The PDK used here is ASAP7 with modified .lib files: the timing, capacitance and power values were changed, while the .lef, .gds and wire RC files are unchanged. All results below are for the modified .lib, and differ from what the original PDK gives.

===== src/rtl/hazard_ctrl.sv =====
// ---------------------------------------------------------------------------
// hazard_ctrl
// Hazard unit for a five-stage pipeline (Fetch, Decode, Execute, Memory,
// Writeback). It drives the Execute operand forwarding selects, the
// pipeline-register stalls and the bubble (flush) inserts. It also runs a
// small FSM that covers multi-cycle data-memory waits and the extra
// Decode flush that follows a taken branch.
//
// Configuration macro: HAZARD_FORWARDING_EN
//   defined   : ForwardAE/ForwardBE select M- or W-stage results, and only
//               loads in Execute cause a load-use stall.
//   undefined : ForwardAE/ForwardBE are tied to 00, and every RAW match of a
//               Decode source against a writing E or M stage (register 15
//               excluded) stalls like a load-use hazard.
//
// Ports
//   CLK                    clock, all state changes on its rising edge
//   RESET                  asynchronous, active-low reset
//   Ra1D, Ra2D             Decode source registers
//   Ra1E, Ra2E             Execute source registers
//   WA3E, WA3M, WA3W       destination registers in Execute, Memory, Writeback
//   RegWriteE/M/W          register write enables per stage
//   MemtoRegE              Execute holds a load
//   BranchTakenE           taken branch / PC write resolved in Execute
//   MemReqM, MemReady      data-memory access pending in Memory / completion
//   ForwardAE, ForwardBE   00 = register file, 01 = ResultW, 10 = ALUResultM
//   StallF/D/E/M           pipeline register holds
//   FlushD, FlushE         bubble inserts into Decode / Execute
//   StateOut               RUN = 00, MEMWAIT = 01, BRFLUSH = 10
// ---------------------------------------------------------------------------
module hazard_ctrl (
    input  logic       CLK,
    input  logic       RESET,
    input  logic [3:0] Ra1D,
    input  logic [3:0] Ra2D,
    input  logic [3:0] Ra1E,
    input  logic [3:0] Ra2E,
    input  logic [3:0] WA3E,
    input  logic [3:0] WA3M,
    input  logic [3:0] WA3W,
    input  logic       RegWriteE,
    input  logic       RegWriteM,
    input  logic       RegWriteW,
    input  logic       MemtoRegE,
    input  logic       BranchTakenE,
    input  logic       MemReqM,
    input  logic       MemReady,
    output logic [1:0] ForwardAE,
    output logic [1:0] ForwardBE,
    output logic       StallF,
    output logic       StallD,
    output logic       StallE,
    output logic       StallM,
    output logic       FlushD,
    output logic       FlushE,
    output logic [1:0] StateOut
);

    typedef enum logic [1:0] {
        RUN     = 2'b00,
        MEMWAIT = 2'b01,
        BRFLUSH = 2'b10
    } stateT;

    stateT state;
    stateT nextState;
    logic branchPending;
    logic nextBranchPending;

    logic [1:0] forwardA;
    logic [1:0] forwardB;
    logic loadUse;
    logic memStall;
    logic stallFc, stallDc, stallEc, stallMc, flushDc, flushEc;

    logic matchE;
    logic matchM;

    // Decode sources that the instructions in Execute / Memory will write.
    assign matchE = (WA3E == Ra1D) || (WA3E == Ra2D);
    assign matchM = (WA3M == Ra1D) || (WA3M == Ra2D);

    assign memStall = MemReqM && !MemReady;

`ifdef HAZARD_FORWARDING_EN
    // Operand selects for Execute: the Memory-stage result is newer than
    // the Writeback result, so it wins when both match. R15 is the PC and
    // is never forwarded.
    always_comb begin
        forwardA = 2'b00;
        forwardB = 2'b00;
        if (RegWriteM && (WA3M == Ra1E) && (WA3M != 4'd15))
            forwardA = 2'b10;
        else if (RegWriteW && (WA3W == Ra1E) && (WA3W != 4'd15))
            forwardA = 2'b01;
        if (RegWriteM && (WA3M == Ra2E) && (WA3M != 4'd15))
            forwardB = 2'b10;
        else if (RegWriteW && (WA3W == Ra2E) && (WA3W != 4'd15))
            forwardB = 2'b01;
    end

    // With forwarding, only a load in Execute is too late to forward.
    assign loadUse = MemtoRegE && matchE;
`else
    assign forwardA = 2'b00;
    assign forwardB = 2'b00;

    // Without forwarding, any pending write to a Decode source must drain
    // before Decode may read the register file.
    assign loadUse = (MemtoRegE && matchE)
                   || (RegWriteE && (WA3E != 4'd15) && matchE)
                   || (RegWriteM && (WA3M != 4'd15) && matchM);

    logic unusedFwdInputs;
    assign unusedFwdInputs = ^{Ra1E, Ra2E, WA3W, RegWriteW};
`endif

    // State register. branchPending remembers a taken branch that was
    // blocked by a memory wait, so it is acted on once after release even
    // though the branch has left Execute by then.
    always_ff @(posedge CLK or negedge RESET) begin
        if (!RESET) begin
            state         <= RUN;
            branchPending <= 1'b0;
        end else begin
            state         <= nextState;
            branchPending <= nextBranchPending;
        end
    end

    // Next state and stall/flush generation. Priority in RUN is memory
    // stall, then branch, then load-use; a load-use coincident with a
    // branch is dropped because the Decode instruction is squashed.
    always_comb begin
        nextState         = state;
        nextBranchPending = branchPending;
        stallFc           = 1'b0;
        stallDc           = 1'b0;
        stallEc           = 1'b0;
        stallMc           = 1'b0;
        flushDc           = 1'b0;
        flushEc           = 1'b0;
        case (state)
            RUN: begin
                if (memStall) begin
                    {stallFc, stallDc, stallEc, stallMc} = 4'b1111;
                    nextState = MEMWAIT;
                    if (BranchTakenE)
                        nextBranchPending = 1'b1;
                end else if (BranchTakenE || branchPending) begin
                    flushDc           = 1'b1;
                    flushEc           = 1'b1;
                    nextState         = BRFLUSH;
                    nextBranchPending = 1'b0;
                end else if (loadUse) begin
                    stallFc = 1'b1;
                    stallDc = 1'b1;
                    flushEc = 1'b1;
                end
            end
            MEMWAIT: begin
                if (BranchTakenE)
                    nextBranchPending = 1'b1;
                if (MemReady)
                    nextState = RUN;
                else
                    {stallFc, stallDc, stallEc, stallMc} = 4'b1111;
            end
            BRFLUSH: begin
                // A memory wait here still bubbles Decode (wrong-path
                // instruction) while holding everything else.
                if (memStall) begin
                    stallFc = 1'b1;
                    stallEc = 1'b1;
                    stallMc = 1'b1;
                    flushDc = 1'b1;
                    nextState = MEMWAIT;
                    if (BranchTakenE)
                        nextBranchPending = 1'b1;
                end else if (BranchTakenE) begin
                    flushDc           = 1'b1;
                    flushEc           = 1'b1;
                    nextBranchPending = 1'b0;
                end else begin
                    flushDc   = 1'b1;
                    nextState = RUN;
                end
            end
            default: begin
                nextState         = RUN;
                nextBranchPending = 1'b0;
            end
        endcase
    end

    // Outputs are forced to their idle values while RESET is low, without
    // waiting for a clock edge.
    assign ForwardAE = RESET ? forwardA : 2'b00;
    assign ForwardBE = RESET ? forwardB : 2'b00;
    assign StallF    = RESET & stallFc;
    assign StallD    = RESET & stallDc;
    assign StallE    = RESET & stallEc;
    assign StallM    = RESET & stallMc;
    assign FlushD    = RESET & flushDc;
    assign FlushE    = RESET & flushEc;
    assign StateOut  = RESET ? state : 2'b00;

endmodule


===== config.mk =====
export PLATFORM = asap7
export DESIGN_NAME = hazard_ctrl
export DESIGN_NICKNAME = d
export VERILOG_FILES = /design/src/rtl/hazard_ctrl.sv
export SDC_FILE = /design/constraint.sdc
export NUM_CORES = 1
export LEC_CHECK = 0
export ABC_AREA = 0
export ABC_CLOCK_PERIOD_IN_PS = 275
export BC_NLDM_LIB_FILES = /design/modified/asap7sc7p5t_AO_RVT_FF_nldm_211120.lib /design/modified/asap7sc7p5t_INVBUF_RVT_FF_nldm_220122.lib /design/modified/asap7sc7p5t_OA_RVT_FF_nldm_211120.lib /design/modified/asap7sc7p5t_SIMPLE_RVT_FF_nldm_211120.lib /design/modified/asap7sc7p5t_SEQ_RVT_FF_nldm_220123.lib
export BUFFER_PORTS_ARGS = -buffer_cell BUFx2_ASAP7_75t_R
export CORE_MARGIN = 2.5
export CORE_UTILIZATION = 45
export CORNER = BC
export DETAILED_ROUTE_END_ITERATION = 12
export GPL_TIMING_DRIVEN = 0
export PLACE_DENSITY = 0.87
export SLEW_MARGIN = 20
export SYNTH_ARGS = -nofsm -noshare
export SYNTH_HDL_FRONTEND = slang
export SYNTH_SLANG_ARGS = --single-unit

===== constraint.sdc =====
# times in ps, capacitances in fF
create_clock -name CLK -period 275 [get_ports CLK]
set_clock_uncertainty 20 [all_clocks]
set_input_delay 27.5 -clock CLK [delete_from_list [all_inputs] [get_ports CLK]]
set_output_delay 27.5 -clock CLK [all_outputs]
set_load 10 [all_outputs]

===== asap7_excerpts/config.mk =====
# From asap7/config.mk (excerpt)
# The design's config.mk overrides what is set with ?=.
export DONT_USE_CELLS          = *x1p*_ASAP7* *xp*_ASAP7*
export DONT_USE_CELLS          += SDF* ICG*
export PLACE_DENSITY ?= 0.60
export MIN_ROUTING_LAYER       ?= M2
export MIN_CLK_ROUTING_LAYER   ?= M4
export MAX_ROUTING_LAYER       ?= M7

===== asap7_excerpts/tech.lef =====
# From asap7/lef/asap7_tech_1x_201209.lef (excerpt)
LAYER M2
  TYPE ROUTING ;
  DIRECTION HORIZONTAL ;
  WIDTH 0.018 ;
  PITCH 0.045 0.036 ;
END M2
LAYER M3
  TYPE ROUTING ;
  DIRECTION VERTICAL ;
  PITCH 0.036 ;
  WIDTH 0.018 ;
END M3
LAYER M4
  TYPE ROUTING ;
  DIRECTION HORIZONTAL ;
  PITCH 0.048 ;
  WIDTH 0.024 ;
END M4
LAYER M5
  TYPE ROUTING ;
  DIRECTION VERTICAL ;
  PITCH 0.048 ;
  WIDTH 0.024 ;
END M5
LAYER M6
  TYPE ROUTING ;
  DIRECTION HORIZONTAL ;
  PITCH 0.064 ;
  WIDTH 0.032 ;
END M6
LAYER M7
  TYPE ROUTING ;
  DIRECTION VERTICAL ;
  PITCH 0.064 ;
  WIDTH 0.032 ;
  TYPE ROUTING ;
  DIRECTION VERTICAL ;
END M7
# From asap7/lef/asap7sc7p5t_28_R_1x_220121a.lef (excerpt)
SITE asap7sc7p5t
  CLASS CORE ;
  SIZE 0.054 BY 0.270 ;
END asap7sc7p5t

===== asap7_excerpts/setRC.tcl =====
# From asap7/setRC.tcl (excerpt)
# Resistance in kohm and capacitance in fF, per um of wire. Final timing uses extracted values instead.
set_layer_rc -layer M2 -resistance 4.62311E-02 -capacitance 1.84542E-01
set_layer_rc -layer M3 -resistance 3.63251E-02 -capacitance 1.53955E-01
set_layer_rc -layer M4 -resistance 2.03083E-02 -capacitance 1.89434E-01
set_layer_rc -layer M5 -resistance 1.93005E-02 -capacitance 1.71593E-01
set_layer_rc -layer M6 -resistance 1.18619E-02 -capacitance 1.76146E-01
set_layer_rc -layer M7 -resistance 1.25311E-02 -capacitance 1.47030E-01
set_wire_rc -signal -resistance 3.23151E-02 -capacitance 1.73323E-01
set_wire_rc -clock -resistance 5.13971E-02 -capacitance 1.44549E-01

===== asap7_excerpts/modified/cells.lib =====
/* modified .lib: these are not the original PDK's values */
/* An excerpt, not the whole library; the values are the modified ones that the flow read. Cells:
   for some kinds of gate, the type with the most total area after synthesis of the first run. Some
   cells of the worst setup path after layout of the first run are included. Some of that path's
   arcs have their delay table, with only the index points near the path's slews and loads. Where
   several tables fit an arc's edges, the slowest sets its delay; tables that set no delay on this
   path are left out. Further tables are examples, with their first few index points only. Units and
   nominal conditions, the same in each file, are given once. Everything else is left out. */
/* /design/modified/asap7sc7p5t_AO_RVT_FF_nldm_211120.lib (modified) */
library (asap7sc7p5t_AO_RVT_FF_nldm_211120) {
  delay_model : table_lookup;
  capacitive_load_unit (1,ff);
  leakage_power_unit : "1pW";
  time_unit : "1ps";
  voltage_unit : "1V";
  nom_voltage : 0.77;
  lu_table_template (delay_template_7x7_x1) {
    variable_1 : input_net_transition;
    variable_2 : total_output_net_capacitance;
  }
  power_lut_template (power_template_7x7_x1) {
    variable_1 : input_transition_time;
    variable_2 : total_output_net_capacitance;
  }
  cell (AO21x1_ASAP7_75t_R) {
    area : 0.08748;
    leakage_power () {
      value : 53.3098;
    }
    pin (Y) {
      direction : output;
      function : "(A1 * A2) + (B)";
      internal_power () {
        related_pin : "B";
        when : "(!A1 * !A2)";
        rise_power (power_template_7x7_x1) {
          index_1 ("5, 10, 20");
          index_2 ("0.72, 1.44, 2.88");
          values ( \
            "0.109615, 0.114772, 0.119244", \
            "0.104352, 0.108596, 0.113224", \
            "0.10127, 0.105117, 0.110005" \
          );
        }
      }
    }
    pin (A1) {
      direction : input;
      capacitance : 0.663409;
    }
    pin (A2) {
      direction : input;
      capacitance : 0.678565;
    }
    pin (B) {
      direction : input;
      capacitance : 0.678875;
    }
  }
  cell (AOI211x1_ASAP7_75t_R) {
    area : 0.17496;
    pin (Y) {
      direction : output;
      function : "(!A1 * !B * !C) + (!A2 * !B * !C)";
      timing () {
        related_pin : "A2";
        timing_sense : negative_unate;
        timing_type : combinational;
        cell_fall (delay_template_7x7_x1) {
          index_1 ("5, 10, 20");
          index_2 ("0.72, 1.44");
          values ( \
            "7.53012, 9.50495", \
            "8.38857, 10.422", \
            "10.3667, 12.3429" \
          );
        }
      }
    }
    pin (A1) {
      direction : input;
      capacitance : 0.979874;
    }
    pin (A2) {
      direction : input;
      capacitance : 1.06679;
    }
    pin (B) {
      direction : input;
      capacitance : 1.04333;
    }
    pin (C) {
      direction : input;
      capacitance : 1.13386;
    }
  }
}
/* /design/modified/asap7sc7p5t_INVBUF_RVT_FF_nldm_220122.lib (modified) */
library (asap7sc7p5t_INVBUF_RVT_FF_nldm_211120) {
  lu_table_template (delay_template_7x7_x1) {
    variable_1 : input_net_transition;
    variable_2 : total_output_net_capacitance;
  }
  cell (BUFx2_ASAP7_75t_R) {
    area : 0.0729;
    leakage_power () {
      value : 58.2757;
    }
    pin (Y) {
      direction : output;
      function : "A";
      timing () {
        related_pin : "A";
        timing_sense : positive_unate;
        timing_type : combinational;
        cell_rise (delay_template_7x7_x1) {
          index_1 ("5, 10");
          index_2 ("1.44, 2.88");
          values ( \
            "9.11143, 10.7535", \
            "10.2062, 11.8441" \
          );
        }
      }
    }
    pin (A) {
      direction : input;
      capacitance : 0.519338;
    }
  }
  cell (INVx1_ASAP7_75t_R) {
    area : 0.04374;
    leakage_power () {
      value : 24.7883;
    }
    pin (Y) {
      direction : output;
      function : "!A";
      timing () {
        related_pin : "A";
        timing_sense : negative_unate;
        timing_type : combinational;
        cell_rise (delay_template_7x7_x1) {
          index_1 ("5, 10");
          index_2 ("0.72, 1.44");
          values ( \
            "3.03736, 4.19227", \
            "3.90171, 5.17572" \
          );
        }
      }
    }
    pin (A) {
      direction : input;
      capacitance : 0.704227;
    }
  }
}
/* /design/modified/asap7sc7p5t_OA_RVT_FF_nldm_211120.lib (modified) */
library (asap7sc7p5t_OA_RVT_FF_nldm_211120) {
  lu_table_template (delay_template_7x7_x1) {
    variable_1 : input_net_transition;
    variable_2 : total_output_net_capacitance;
  }
  cell (OA211x2_ASAP7_75t_R) {
    area : 0.11664;
    pin (Y) {
      direction : output;
      function : "(A1 * B * C) + (A2 * B * C)";
      timing () {
        related_pin : "B";
        timing_sense : positive_unate;
        timing_type : combinational;
        when : "(A1 * A2 * C)";
        cell_fall (delay_template_7x7_x1) {
          index_1 ("5, 10");
          index_2 ("1.44, 2.88, 5.76");
          values ( \
            "17.1325, 19.0614, 22.1253", \
            "18.1935, 20.1202, 23.1912" \
          );
        }
      }
    }
    pin (A1) {
      direction : input;
      capacitance : 0.443756;
    }
    pin (A2) {
      direction : input;
      capacitance : 0.467744;
    }
    pin (B) {
      direction : input;
      capacitance : 0.358354;
    }
    pin (C) {
      direction : input;
      capacitance : 0.366754;
    }
  }
  cell (OA21x2_ASAP7_75t_R) {
    area : 0.10206;
    leakage_power () {
      value : 121.945;
    }
    pin (Y) {
      direction : output;
      function : "(A1 * B) + (A2 * B)";
    }
    pin (A1) {
      direction : input;
      capacitance : 0.507053;
    }
    pin (A2) {
      direction : input;
      capacitance : 0.531762;
    }
    pin (B) {
      direction : input;
      capacitance : 0.521783;
    }
  }
}
/* /design/modified/asap7sc7p5t_SIMPLE_RVT_FF_nldm_211120.lib (modified) */
library (asap7sc7p5t_SIMPLE_RVT_FF_nldm_250407) {
  lu_table_template (delay_template_7x7) {
    variable_1 : input_net_transition;
    variable_2 : total_output_net_capacitance;
  }
  power_lut_template (power_template_7x7) {
    variable_1 : input_transition_time;
    variable_2 : total_output_net_capacitance;
  }
  cell (AND3x1_ASAP7_75t_R) {
    area : 0.08748;
    cell_leakage_power : 76.0891;
    leakage_power () {
      value : 76.0891;
    }
    pin (Y) {
      direction : output;
      function : "(A * B * C)";
      timing () {
        related_pin : "A";
        timing_sense : positive_unate;
        timing_type : combinational;
        cell_rise (delay_template_7x7) {
          index_1 ("5, 10, 20");
          index_2 ("0.72, 1.44");
          values ( \
            "11.7051, 13.6075", \
            "12.6383, 14.5301", \
            "14.488, 16.3897" \
          );
        }
      }
    }
    pin (A) {
      direction : input;
      capacitance : 0.646789;
    }
    pin (B) {
      direction : input;
      capacitance : 0.606323;
    }
    pin (C) {
      direction : input;
      capacitance : 0.638963;
    }
  }
  cell (NAND2x1_ASAP7_75t_R) {
    area : 0.08748;
    cell_leakage_power : 53.3066;
    leakage_power () {
      value : 53.3066;
    }
    pin (Y) {
      direction : output;
      function : "(!A) + (!B)";
      timing () {
        related_pin : "A";
        timing_sense : negative_unate;
        timing_type : combinational;
        cell_rise (delay_template_7x7) {
          index_1 ("5, 10, 20");
          index_2 ("0.72, 1.44");
          values ( \
            "6.9019, 8.68391", \
            "8.36064, 10.1533", \
            "10.9419, 13.0749" \
          );
        }
      }
    }
    pin (A) {
      direction : input;
      capacitance : 1.13293;
    }
    pin (B) {
      direction : input;
      capacitance : 1.13458;
    }
  }
  cell (NOR2x1_ASAP7_75t_R) {
    area : 0.08748;
    cell_leakage_power : 42.6618;
    leakage_power () {
      value : 42.6618;
    }
    pin (Y) {
      direction : output;
      function : "(!A * !B)";
      timing () {
        related_pin : "A";
        timing_sense : negative_unate;
        timing_type : combinational;
        cell_rise (delay_template_7x7) {
          index_1 ("5, 10, 20");
          index_2 ("0.72, 1.44, 2.88");
          values ( \
            "4.87375, 6.23068, 8.88466", \
            "5.74918, 7.14942, 9.81667", \
            "6.87701, 8.54648, 11.5102" \
          );
        }
      }
    }
    pin (A) {
      direction : input;
      capacitance : 0.91513;
    }
    pin (B) {
      direction : input;
      capacitance : 0.92752;
    }
  }
  cell (OR4x1_ASAP7_75t_R) {
    area : 0.10206;
    pin (Y) {
      direction : output;
      function : "(A) + (B) + (C) + (D)";
      timing () {
        related_pin : "C";
        timing_sense : positive_unate;
        timing_type : combinational;
        cell_fall (delay_template_7x7) {
          index_1 ("10, 20");
          index_2 ("0.72, 1.44, 2.88");
          values ( \
            "19.9464, 22.1556, 25.7821", \
            "21.307, 23.5134, 27.1401" \
          );
        }
      }
    }
    pin (A) {
      direction : input;
      capacitance : 0.637222;
    }
    pin (B) {
      direction : input;
      capacitance : 0.595236;
    }
    pin (C) {
      direction : input;
      capacitance : 0.593964;
    }
    pin (D) {
      direction : input;
      capacitance : 0.61153;
    }
  }
  cell (OR4x2_ASAP7_75t_R) {
    area : 0.11664;
    cell_leakage_power : 125.46;
    leakage_power () {
      value : 125.46;
    }
    pin (Y) {
      direction : output;
      function : "(A) + (B) + (C) + (D)";
    }
    pin (A) {
      direction : input;
      capacitance : 0.637244;
    }
    pin (B) {
      direction : input;
      capacitance : 0.595551;
    }
    pin (C) {
      direction : input;
      capacitance : 0.593333;
    }
    pin (D) {
      direction : input;
      capacitance : 0.610824;
    }
  }
  cell (TIEHIx1_ASAP7_75t_R) {
    area : 0.04374;
    cell_leakage_power : 0.579447;
    leakage_power () {
      value : 0.579447;
    }
    pin (H) {
      direction : output;
      function : "1";
    }
  }
  cell (XOR2x2_ASAP7_75t_R) {
    area : 0.16038;
    cell_leakage_power : 91.4776;
    leakage_power () {
      value : 91.4776;
    }
    pin (Y) {
      direction : output;
      function : "(A * !B) + (!A * B)";
      timing () {
        related_pin : "B";
        timing_sense : non_unate;
        timing_type : combinational;
        cell_rise (delay_template_7x7) {
          index_1 ("5, 10");
          index_2 ("1.44, 2.88, 5.76");
          values ( \
            "26.3695, 29.2757, 34.2489", \
            "28.1852, 31.0998, 36.0605" \
          );
        }
      }
      internal_power () {
        related_pin : "B";
        rise_power (power_template_7x7) {
          index_1 ("5, 10, 20");
          index_2 ("1.44, 2.88, 5.76");
          values ( \
            "1.18143, 1.19377, 1.21413", \
            "1.17024, 1.18508, 1.20118", \
            "1.16391, 1.17782, 1.19587" \
          );
        }
      }
    }
    pin (A) {
      direction : input;
      capacitance : 0.806619;
    }
    pin (B) {
      direction : input;
      capacitance : 0.876209;
    }
  }
}
/* /design/modified/asap7sc7p5t_SEQ_RVT_FF_nldm_220123.lib (modified) */
library (asap7sc7p5t_SEQ_RVT_FF_nldm_220123) {
  lu_table_template (delay_template_7x7) {
    variable_1 : input_net_transition;
    variable_2 : total_output_net_capacitance;
  }
  power_lut_template (passive_power_template_7x1) {
    variable_1 : input_transition_time;
  }
  cell (DFFASRHQNx1_ASAP7_75t_R) {
    area : 0.37908;
    leakage_power () {
      value : 205.925;
    }
    pin (QN) {
      direction : output;
      function : "IQN";
      timing () {
        related_pin : "CLK";
        timing_sense : non_unate;
        timing_type : rising_edge;
        cell_rise (delay_template_7x7) {
          index_1 ("5, 10");
          index_2 ("0.72, 1.44");
          values ( \
            "30.294, 33.1902", \
            "31.5364, 34.4408" \
          );
        }
      }
    }
    pin (CLK) {
      direction : input;
      capacitance : 0.372332;
      internal_power () {
        when : "(!D * !RESETN * !SETN * !QN)";
        rise_power (passive_power_template_7x1) {
          index_1 ("5, 10");
          values ( \
            "0.31443, 0.30988" \
          );
        }
      }
    }
    pin (D) {
      direction : input;
      capacitance : 0.461337;
    }
    pin (RESETN) {
      direction : input;
      capacitance : 0.594153;
    }
    pin (SETN) {
      direction : input;
      capacitance : 0.8617;
    }
    ff (IQN,IQNN) {
      clear : "!SETN";
      clocked_on : "CLK";
      next_state : "!D";
      preset : "!RESETN";
    }
  }
}

# results with the modified .lib
* The excerpt's cells in the synthesized netlist of the first run
Cells by type:
- XOR2x2 | number 16, area of all instances 2.566 um^2
- DFFASRHQNx1 | number 3, area of all instances 1.137 um^2
- AO21x1 | number 6, area of all instances 0.525 um^2
- OR4x2 | number 4, area of all instances 0.467 um^2
- AND3x1 | number 5, area of all instances 0.437 um^2
- INVx1 | number 9, area of all instances 0.394 um^2
- BUFx2 | number 5, area of all instances 0.364 um^2
- AOI211x1 | number 2, area of all instances 0.350 um^2
- OA21x2 | number 2, area of all instances 0.204 um^2
- NAND2x1 | number 2, area of all instances 0.175 um^2
- OA211x2 | number 1, area of all instances 0.117 um^2
- OR4x1 | number 1, area of all instances 0.102 um^2
- NOR2x1 | number 1, area of all instances 0.087 um^2
- TIEHIx1 | number 1, area of all instances 0.044 um^2
- types not in the excerpt (10) | number 14, area of all instances 1.414 um^2
- all cells | number 72, area of all instances 8.384 um^2

* Cell delays on the worst setup path of the routed design of the first run
Loads are pin plus wire capacitance. Wire resistance can move a delay away from a plain table lookup.
Start of the path: kind input to output, input arrival 27.5 ps
Arc by arc:
- BUFx2 | pins A->Y, edge in and out rise->rise, input wire delay 0.1 ps, slew at the input 0.2 ps, fanout 3, load capacitance 2.65 fF, arc delay 9.3 ps
- XOR2x2 | pins B->Y, edge in and out rise->rise, input wire delay 0.3 ps, slew at the input 8.0 ps, fanout 1, load capacitance 0.71 fF, arc delay 26.0 ps
- OR4x2 | pins D->Y, edge in and out rise->rise, input wire delay 0.1 ps, slew at the input 7.5 ps, fanout 2, load capacitance 2.01 fF, arc delay 11.1 ps
- AOI211x1 | pins A2->Y, edge in and out rise->fall, input wire delay 0.2 ps, slew at the input 7.2 ps, fanout 1, load capacitance 0.67 fF, arc delay 7.8 ps
- OR4x1 | pins C->Y, edge in and out fall->fall, input wire delay 0.1 ps, slew at the input 10.3 ps, fanout 1, load capacitance 0.48 fF, arc delay 19.2 ps
- OA211x2 | pins B->Y, edge in and out fall->fall, input wire delay 0.0 ps, slew at the input 6.5 ps, fanout 1, load capacitance 1.33 fF, arc delay 17.3 ps
- BUFx6f | pins A->Y, edge in and out fall->fall, input wire delay 0.1 ps, slew at the input 7.2 ps, fanout 1, load capacitance 0.55 fF, arc delay 7.9 ps
- BUFx2 | pins A->Y, edge in and out fall->fall, input wire delay 0.0 ps, slew at the input 2.7 ps, fanout 1, load capacitance 10.22 fF, arc delay 16.1 ps
End of the path: data arrival time 144.6 ps, required time 227.5 ps, path slack 82.9 ps

# results with the modified .lib
==> results summary, run 1 <==
The tree is rooted in a BUFx2_ASAP7_75t_R. The number of clock buffers added by TritonCTS is 3. The number of flip-flops and latches in the synthesized netlist is 3. In the global route stage, overall resource usage came out at 3.25%. CTS built an H-tree with a depth of 1. Ranked by total cell area, the synthesized netlist is headed by XOR2x2_ASAP7_75t_R, DFFASRHQNx1_ASAP7_75t_R, AO21x1_ASAP7_75t_R, OR4x2_ASAP7_75t_R, AND3x1_ASAP7_75t_R. The total design power came out at 0.000117 W. The maximum VDD drop is 0.00322 V. Global routing consumed, on the M2 layer, 4.72% of the routing resources.

Port buffering added 31 buffers. The worst-case clock buffer depth came out at 2. In this run the critical register-to-register path is launched from state[0].

The number of instances in the synthesized netlist is 72. The routing usage on M4 came out at 3.66%. The number of endpoints failing setup at the final stage came out at 0. The final routed DRC violation total came out at 0. The mean routed wirelength per cell is 1.62 um.

The tightest min-delay check is of the input pin to asynchronous set/reset pin type. The number of core rows is 15. The final-report max-slew violation count came out at 0. In the layout the commonest cells are BUFx2_ASAP7_75t_R, XOR2x2_ASAP7_75t_R, INVx1_ASAP7_75t_R, AO21x1_ASAP7_75t_R, AND3x1_ASAP7_75t_R. The switching power total is 0.0000487 W. The die is 9.32 um wide. The count of nets left with antenna violations once routing finished came out at 0.

STA puts the critical path data arrival time at 145 ps. For this run, the number of Yosys warnings is 1. The die is 9.32 um tall.

The total area inside the core boundary comes to 17.3 um2. The maximum operating frequency came out at 5210 MHz. The minimum period implied by the final worst setup slack came out at 192 ps. The number of fill cells in the layout came out at 116. After global routing, the most crowded layer is M3.

The internal portion of total power came out at 0.0000685 W. The via count of the first global-routing pass came out at 787. XOR2x2_ASAP7_75t_R takes more of the synthesized area than any other cell. Across all layers, the routed design uses 736 vias. The register-to-register path setup slack came out at 160 ps. The boundary pin count is 49. The initial utilization of the core area, before any placement, comes to 48.5%.

The cell leakage power is 6.36 nW. The sequential fraction of design power is 14.8%. The register clock-pin slew on the reported worst setup and hold paths is 5 ps.

Summed over all layers, the global routing overflow is 0. The critical path is of the input pin to primary output type. The first-pass GRT wire length is 360 um. The area used by sequential logic in the layout is 1.14 um2.

The power per cell area came out at 9570 nW/um2. The tool flagged a number of max-cap violations equal to 0. The area taken by multi-input logic gates is 6.17 um2.

The number of nets at the end of the flow is 153. Setup repair after global routing left no endpoint under its margin. Entering global routing, the biggest net connects 10 pins. The area growth from synthesis to layout is 46.1%. Of the available clock period, the critical path in the final layout requires 69.8%.

The clock group share of total power is 21.4%. The worst hold slack across all endpoints came out at 7.58 ps. The post-route netlist has 66.1% of its cells at a drive strength greater than 1. TritonCTS built the clock tree. The number of different library cells in the post-synthesis netlist came out at 24. The flow ran to the end, and the final reports show no timing, DRC or antenna violations.

The number of DRC violations after detailed-routing iteration 0 came out at 2. 0 antenna diodes ended up in the layout. The final estimated routing congestion in global placement came out at 0.532. The final core area utilization is 70.9%. The post-route setup TNS came out at 0 ps.

The M3 track utilization from global routing came out at 6.37%. In the routed layout, each cell is associated on average with a via count of 5.08. The mapped netlist covers 8.38 um2. The library cell used most frequently in the layout, excluding fill and tap cells, is BUFx2_ASAP7_75t_R.

Dividing the synthesized area by the synthesized cell count gives 0.116 um2. The worst slew margin relative to its limit came out at 89.0%. The final wirelength came out at 235 um. The share of synthesized area occupied by flip-flops and latches came out at 13.6%. The portion of total power attributed to combinational logic came out at 63.8%. Clock tree synthesis found a total of 3 sinks. The endpoint identified for the worst register-to-register timing path is state[0]. For the pin with the worst max-slew slack, the measured transition is 35.1 ps. The number of cells traversed by the worst register-to-register path came out at 3.

The first-pass detailed-route iteration total came out at 2. The critical-path maximum fanout came out at 3. The post-cts resize count came out at 0.

The worst-skew pair later-pin latency is 17 ps. The die covers 86.8 um2. STA puts the critical path data required time at 228 ps. The total half-perimeter wirelength after legalization and detailed placement came out at 212 um. The fraction of post-synthesis cell area in the top cell type by area came out at 30.6%. The worst setup path is launched from an input pin. The number of hold-slack violations in the final timing report came out at 0. STA classifies the critical path endpoint as a primary output. The switching power as a share of total power came out at 41.5%.
-- cells in the mapped netlist --
master                   instances
AOI211x1_ASAP7_75t_R             2
OR4x1_ASAP7_75t_R                1
AND4x1_ASAP7_75t_R               1
AO22x1_ASAP7_75t_R               1
OR4x2_ASAP7_75t_R                4
DFFASRHQNx1_ASAP7_75t_R          3
OR2x2_ASAP7_75t_R                1
BUFx3_ASAP7_75t_R                1
AO32x1_ASAP7_75t_R               1
OA211x2_ASAP7_75t_R              1
OA21x2_ASAP7_75t_R               2
OR2x4_ASAP7_75t_R                2
AND3x1_ASAP7_75t_R               5
INVx1_ASAP7_75t_R                9
TIEHIx1_ASAP7_75t_R              1
BUFx2_ASAP7_75t_R                5
AO21x1_ASAP7_75t_R               6
XOR2x2_ASAP7_75t_R              16
AND2x2_ASAP7_75t_R               4
AND4x2_ASAP7_75t_R               1
NOR2x1_ASAP7_75t_R               1
BUFx6f_ASAP7_75t_R               1
TIELOx1_ASAP7_75t_R              1
NAND2x1_ASAP7_75t_R              2
-- how the worst max path moves through the flow --
stage / startpoint / end / slack, ps / cells after the start
after floorplan: WA3E[2] / StallF / 109 / 5
after global placement: WA3M[2] / StallD / 84 / 8
after detailed placement: WA3E[2] / StallD / 83 / 8
after CTS: WA3E[2] / StallD / 83 / 8
after global routing: WA3M[2] / StallD / 81 / 8
final: WA3E[2] / StallD / 83 / 8
-- per-layer routing --
layer	up-vias	routed length [um]
M1	314	-
M2	359	71
M3	51	99
M4	12	53
M5	0	11
M6	0	0
M7	-	0
-- metrics by stage --
stage               instances  cell area, um2  setup WS [ps]
CTS                       145            12.2           83.1
finish                    145            12.2           82.9
global route              145            12.2           80.6
detailed placement        138            11.7           83.0
global placement          138            11.7           83.6
floorplan                  77            8.60            109
-- flip-flops by register name (all words and copies together), names as in the netlist --
register       flops
branchPending      1
state              2
-- layout make-up --
cell class / count / area share, %
Multi-Input combinational cell: 51 / 50.4
Timing Repair Buffer: 34 / 20.2
Sequential cell: 3 / 9.29
Tap cell: 30 / 7.14
Buffer: 7 / 4.88
Inverter: 9 / 3.21
Tie cell: 7 / 2.50
Clock buffer: 4 / 2.38
-- worst max-delay path: stages --
cell and delay (ps):
BUFx2_ASAP7_75t_R 9, XOR2x2_ASAP7_75t_R 26, OR4x2_ASAP7_75t_R 11, AOI211x1_ASAP7_75t_R 8, OR4x1_ASAP7_75t_R 19, OA211x2_ASAP7_75t_R 17
BUFx6f_ASAP7_75t_R 8, BUFx2_ASAP7_75t_R 16
-- power groups by stage --
stage	clock network [W]	registers, W	logic [W]
after global placement	0	0.0000174	0.0000732
after CTS	0.0000250	0.0000173	0.0000750
after detailed placement	0	0.0000174	0.0000738
after global routing	0.0000261	0.0000176	0.0000774
after floorplan	0	0.0000170	0.0000574
final	0.0000250	0.0000174	0.0000748
-- cell families after synthesis --
group                  share of synthesized area, %
AO/OA/AOI/OAI                                  17.2
XOR/XNOR                                       30.6
buffers and inverters                          11.8
flip-flops                                     13.6
other                                          1.04
AND/OR/NAND/NOR                                25.7
-- timing repair --
action / CTS / global route
setup buffers: 0 / 0
endpoints found under the hold margin: 3 / 0
hold buffers: 3 / 0
(Power assumes the default switching activity.)
==> inputs of run 2 (changes only) <==
- ABC_AREA: 0 -> 1
- ABC_CLOCK_PERIOD_IN_PS: 275 -> 161
- CORE_UTILIZATION: 45 -> 40
- PLACE_DENSITY: 0.87 -> 0.78
- clock period: 275 -> 161 ps (I/O delays scaled with it)
# results with the modified .lib
==> results summary, run 2 <==
The type of the tightest min-delay check is input pin to register. The max-cap check violation count came out at 0 (unchanged). The worst slew margin relative to its limit came out at 92.0% (+3.0 points). The cell sitting at the root of the clock tree is a BUFx2_ASAP7_75t_R. The final standard cell count with taps included and fillers excluded came out at 197 (+36%). In this run the most critical hold path is launched from MemReady.

The placed cell count is 185 (+34%). The share of synthesized area occupied by flip-flops and latches came out at 10.9% (-2.7 points). The final critical-path setup slack came out at 5.04 ps (-77.9 ps). The area growth from synthesis to layout is 42.9%. In this run the critical register-to-register path is launched from state[1]. In the layout the commonest cells are BUFx2_ASAP7_75t_R, NOR2x1_ASAP7_75t_R, INVx1_ASAP7_75t_R, INVx2_ASAP7_75t_R, OAI22x1_ASAP7_75t_R. The most common cell in the synthesized netlist is NOR2x1_ASAP7_75t_R.

The final wirelength came out at 269 um (+14%). The final-report max-slew violation count came out at 0 (unchanged). The ratio of routed vias to standard cells came to 4.75 (-6.4%).

For this run, the leading register cell type out of synthesis is DFFASRHQNx1_ASAP7_75t_R. The number of buffers inserted during clock tree synthesis is 3 (unchanged). The floorplan die height is 10.1 um (+8.5%). The critical path required time came to 125 ps (-103 ps). The first-pass GRT wire length is 443 um (+23%).

The number of instances in the synthesized netlist is 113 (+57%). The mean routed wirelength per cell came out at 1.37 um (-16%). The number of DRC violations after detailed-routing iteration 0 is 13 (+11).

The post-detailed-route count of antenna-violating nets is 0 (unchanged). The layout cell share with drive strength beyond 1 is 39.1% (-27 points). The total half-perimeter wirelength after legalization and detailed placement is 255 um (+20%). The number of antenna cells inserted came out at 0 (unchanged). The area used by sequential logic in the layout came out at 1.14 um2 (unchanged). The largest registers in the layout are state: 2 flops, branchPending: 1 flops. The total die area came out at 102 um2 (+18%).

The cell leakage power came out at 7.11 nW (+12%). The worst hold slack across all endpoints is 0.564 ps (-7.01 ps). The critical-path maximum fanout is 4 (+1).

The core outline area came out at 24.4 um2 (+41%). The top cell type by total area after synthesis is NOR2x1_ASAP7_75t_R. The post-synthesis async set-or-reset flop share came out at 100% (unchanged). The number of buffer cells added on primary ports is 31 (unchanged). The die width is 10.1 um (+8.5%).

The worst-skew pair later-pin latency came out at 17 ps (about the same). The most critical setup path has its startpoint at state[1]. The post-route setup TNS came out at 0 ps (unchanged). The starting density of the core is 42.7% (-5.8 points). The H-tree depth reported by CTS came out at 1 (unchanged).

The transition time of the tightest slew-check pin came out at 25.6 ps (-9.46 ps). The cell area after technology mapping is 10.4 um2 (+24%). The fraction of post-synthesis cell area in the top cell type by area is 34.4% (+3.8 points). The minimum period implied by the final worst setup slack came out at 156 ps.

STA classifies the critical path endpoint as a primary output. The number of core rows is 18 (+3). The share of the clock period used by the worst path after layout came out at 96.9%. The number of different library cells in the post-synthesis netlist was 18 (-25%). The sort of element at the start of the critical path is a register. The run finished with clean final reports. The register clock-pin slew on the reported worst setup and hold paths came to 5 ps (about the same).

The number of flip-flops under the largest register name was 2 (unchanged). The number of sinks driven by the clock tree came to 3 (unchanged). The final core area utilization is 61.1% (-9.8 points). The number of synthesis warnings came to 1 (unchanged). Sorting the synthesized cells by area gives the leading types as NOR2x1_ASAP7_75t_R, OAI22x1_ASAP7_75t_R, DFFASRHQNx1_ASAP7_75t_R, INVx1_ASAP7_75t_R, AOI21x1_ASAP7_75t_R.

The maximum operating frequency came out at 6410 MHz. The final routed DRC violation total is 0 (unchanged). The worst-case clock buffer depth was 2 (unchanged). The number of endpoints failing setup at the final stage came out at 0 (unchanged). The maximum VDD drop is 0.00595 V (+85%). TritonCTS built the clock tree. The number of hold-slack violations in the final timing report was 0 (unchanged). The critical path is of the register to primary output type. The data arrival time of the critical path came out at 120 ps (-25 ps). Leaving out fill and tap cells, the most frequent cell in the layout is BUFx2_ASAP7_75t_R.

The minimum setup slack after placement is 9.90 ps (-73.1 ps). The pin count of the biggest net entering global routing came out at 6 (-4). The via count of the first global-routing pass was 1,067 (+36%). Setup repair after global routing left no endpoint under its margin. The area taken by multi-input logic gates is 7.49 um2 (+22%). The power per cell area came to 16,300 nW/um2 (+70%). The final estimated routing congestion in global placement is 0.484 (-9.0%).

The routed via count came out at 936 (+27%). The number of flip-flops and latches in the synthesized netlist was 3 (unchanged). The number of fill cells in the layout is 156 (+34%). The boundary pin count came out at 49 (unchanged). The total grt overflow is 0 (unchanged). The commonest cells after synthesis are NOR2x1_ASAP7_75t_R, INVx1_ASAP7_75t_R, INVx2_ASAP7_75t_R. The mean cell area of the mapped netlist came out at 0.0923 um2 (-21%). The number of nets at the end of the flow is 199 (+30%). The global-route usage over all layers was 3.38% (+0.13 points). The first-pass detailed-route iteration total is 3 (+1).

The most flop-heavy register is state.
-- run 2: what timing repair did --
item / 4_1_cts / 5_1_grt
gates resized for setup: 1 / 2
endpoints found under the setup margin: 2 / 2
hold endpoints to repair: 6 / 0
hold buffers: 6 / 0
cloned: 0 / 0
setup buffers: 2 / 0
-- run 2: routing by layer --
metal / global-route usage (%) / vias up / wire [um]
M7: 0 / - / 0
M6: 0 / 0 / 0
M5: 1.66 / 0 / 13
M4: 3.21 / 10 / 53
M3: 6.46 / 40 / 112
M2: 5.41 / 456 / 89
M1: - / 430 / -
-- run 2: final cells by class --
cell class	count	area share (%)
tap	36	7.04
buffer	5	2.45
tie	7	2.05
sequential	3	7.63
clock buffer	4	1.96
inverter	28	9.10
multi-input combinational	75	50.3
timing repair buffer	39	19.5
-- run 2: power by group --
| group | leakage [nW] | internal (W) | switching [W] | total, W |
|---|---|---|---|---|
| clock network | 0.117 | 0.0000302 | 0.0000122 | 0.0000424 |
| logic | 6.63 | 0.0000602 | 0.000108 | 0.000168 |
| registers | 0.359 | 0.0000289 | 0.00000401 | 0.0000329 |
| total | 7.11 | 0.000119 | 0.000124 | 0.000243 |
-- run 2: kinds of logic (layout without fill, tap and decap cells) --
family	after synthesis	after routing	share of synthesized area, %
AND/OR/NAND/NOR	53	53	45.7
flip-flops	3	3	10.9
AO/OA/AOI/OAI	22	22	26.0
buffers and inverters	33	76	16.5
other	2	7	0.839
-- run 2: final timing paths --
check	to	slack, ps	cells past startpoint
worst max-delay path	FlushE	5	6
worst min-delay path	state[0]	0.6	5
worst max register to register	state[1]	45	5
worst min register to register	branchPending	21	2
max in group asynchronous	state[0]	104	5
min in group asynchronous	state[1]	7	5
-- run 2: critical path: stages (launching register included) --
cell,delay [ps]
DFFASRHQNx1_ASAP7_75t_R,33
BUFx3_ASAP7_75t_R,12
AND2x2_ASAP7_75t_R,13
AND3x1_ASAP7_75t_R,15
NOR2x1_ASAP7_75t_R,8
AOI21x1_ASAP7_75t_R,5
BUFx3_ASAP7_75t_R,14
-- run 2: through the flow --
| stage | total power [W] | area (um2) |
|---|---|---|
| finish | 0.000243 | 14.9 |
| global route | 0.000254 | 14.9 |
| CTS | 0.000244 | 14.9 |
| detailed placement | 0.000192 | 14.0 |
| global placement | 0.000190 | 14.0 |
| floorplan | 0.000153 | 10.6 |
==> inputs of run 3 (changes only) <==
- SETUP_SLACK_MARGIN: default -> 20.0
# results with the modified .lib
==> results summary, run 3 (synthesized netlist as in run 2, its figures left out) <==
The flow ran to the end, and the final reports show no timing, DRC or antenna violations. The area growth from synthesis to layout came out at 58.9%. The post-detailed-route count of antenna-violating nets is 0 (unchanged). The maximum operating frequency is 6520 MHz (+1.7%).

The number of buffers inserted during clock tree synthesis is 3 (unchanged). The number of core rows is 18 (unchanged). The number of endpoints failing setup at the final stage was 0 (unchanged). The delay of the slowest cell on the worst path came out at 35 ps (+2 ps).

The via count of the first global-routing pass came to 1,093 (+2.4%). The total half-perimeter wirelength after legalization and detailed placement is 246 um (-3.4%). The pin count of the biggest net entering global routing is 6 (unchanged). The number of sinks driven by the clock tree is 3 (unchanged). The critical path required time came out at 125 ps (about the same). The post-route setup TNS is 0 ps (unchanged). The H-tree depth reported by CTS is 1 (unchanged).

The number of hold-slack violations in the final timing report came out at 0 (unchanged). The routed via count is 1,007 (+7.6%). The first-pass detailed-route iteration total is 3 (unchanged). The largest registers in the layout are state: 2 flops, branchPending: 1 flops. The critical-path maximum fanout is 3 (-1). The total grt overflow is 0 (unchanged). The worst setup path is launched from a register.

TritonCTS built the clock tree. The worst slew margin relative to its limit was 92.0% (about the same). The library cell used most frequently in the layout, excluding fill and tap cells, is NOR2x1_ASAP7_75t_R.

The register clock-pin slew on the reported worst setup and hold paths came out at 4 ps (about the same). The number of nets at the end of the flow is 207 (+4.0%). The final-report max-slew violation count is 0 (unchanged). The transition time of the tightest slew-check pin came out at 25.7 ps (+0.0965 ps). The number of DRC violations after detailed-routing iteration 0 was 3 (-10). The boundary pin count is 49 (unchanged).

The final wirelength came to 294 um (+9.3%). Setup repair after global routing could not meet its margin everywhere. The final routed DRC violation total came out at 0 (unchanged).

The layout cell share with drive strength beyond 1 is 43.8% (+4.7 points). Ranked by flip-flop count, first place goes to state. The die width came out at 10.1 um (unchanged). The minimum period implied by the final worst setup slack is 153 ps (-2.64 ps). Walking the worst path, the cells encountered are BUFx3 > AND2x4 > AND3x1 > NOR2x1 > AOI21x1 > BUFx6f. The tightest min-delay check is of the input pin to register type. Among all stages on the critical path, the largest delay is contributed by DFFASRHQNx1_ASAP7_75t_R. The max-cap check violation count came out at 0 (unchanged). The floorplan die height is 10.1 um (unchanged).

The data arrival time of the critical path came to 117 ps (-3 ps). The power per cell area came out at 17,500 nW/um2 (+7.2%). The worst-skew pair later-pin latency came to 17 ps (about the same). The global-route usage over all layers is 3.59% (+0.21 points). The total die area came out at 102 um2 (unchanged). The number of flip-flops under the largest register name came out at 2 (unchanged). The number of antenna cells inserted is 0 (unchanged). The worst setup path is captured at a primary output. The ratio of routed vias to standard cells came out at 4.91 (+3.4%). In the layout the commonest cells are NOR2x1_ASAP7_75t_R, BUFx2_ASAP7_75t_R, INVx1_ASAP7_75t_R, BUFx3_ASAP7_75t_R, INVx2_ASAP7_75t_R. The final estimated routing congestion in global placement came out at 0.470 (-2.8%). The first-pass GRT wire length came out at 469 um (+5.9%). The mean routed wirelength per cell came to 1.43 um (+5.0%). The maximum VDD drop is 0.00637 V (+7.0%). The total design power came out at 0.000290 W (+19%). The worst-case clock buffer depth was 2 (unchanged). The number of buffer cells added on primary ports came out at 31 (unchanged).

The cell leakage power was 8.54 nW (+20%). The share of the clock period used by the worst path after layout came to 95.2% (-1.6 points). Clock tree synthesis selected as its root buffer the cell BUFx2_ASAP7_75t_R.

The core outline area is 24.4 um2 (unchanged). The starting density of the core came to 42.7% (unchanged). The kind of critical path is register to primary output.
==> run 3: metal layers <==
layer / routed length (um) / global-route usage [%]
M2: 95 / 5.93
M3: 131 / 6.85
M4: 48 / 3.21
M5: 18 / 1.74
M6: 0 / 0
M7: 0 / 0
==> run 3: path summary, 6_finish.rpt <==
kind                               start       endpoint  slack [ps]  cells after the start
max                             state[0]         FlushE           8                      6
min                         BranchTakenE  branchPending           6                      5
max reg2reg                     state[0]       state[1]          29                      7
min reg2reg                branchPending  branchPending          20                      2
max in group asynchronous          RESET  branchPending         102                      5
min in group asynchronous          RESET       state[1]           8                      5
==> run 3: power by group <==
part	leakage, nW	switching [W]	internal (W)
Combinational	8.06	0.000120	0.0000952
Clock	0.117	0.0000122	0.0000302
Sequential	0.359	0.00000335	0.0000289
Total	8.54	0.000135	0.000154
==> run 3: metrics by stage <==
stage               hold slack, ps  setup slack (ps)  cells  area, um2  utilization, %
global placement             -7.72              12.6    185       14.0            57.5
finish                        5.59              7.68    205       16.6            67.9
global route                  6.31              3.60    205       16.6            67.9
detailed placement           -7.45              11.3    185       14.0            57.5
floorplan                    -17.8              20.4    118       10.7               -
CTS                           2.96              10.2    202       16.0            65.4
==> run 3: critical path: cells and delay by family, from the launching register on <==
| kind | cells | cell delay, ps |
|---|---|---|
| AND/OR/NAND/NOR | 3 | 33 |
| flip-flops | 1 | 35 |
| buffers and inverters | 2 | 24 |
| AO/OA/AOI/OAI | 1 | 7 |
==> run 3: final cells by class <==
class / instances / area (um2)
buffer: 5 / 0.437
clock buffer: 4 / 0.292
fill: 166 / 7.84
inverter: 28 / 1.37
multi-input combinational: 75 / 7.83
sequential: 3 / 1.14
tap: 36 / 1.05
tie: 7 / 0.306
timing repair buffer: 47 / 4.14
==> run 3: what timing repair did <==
| item | in CTS | in global routing |
|---|---|---|
| hold endpoints to repair | 4 | 0 |
| pin swaps | 2 | 3 |
| hold buffers | 5 | 0 |
| resized for setup | 16 | 7 |
| setup buffers | 8 | 3 |
| setup endpoints to repair | 6 | 6 |
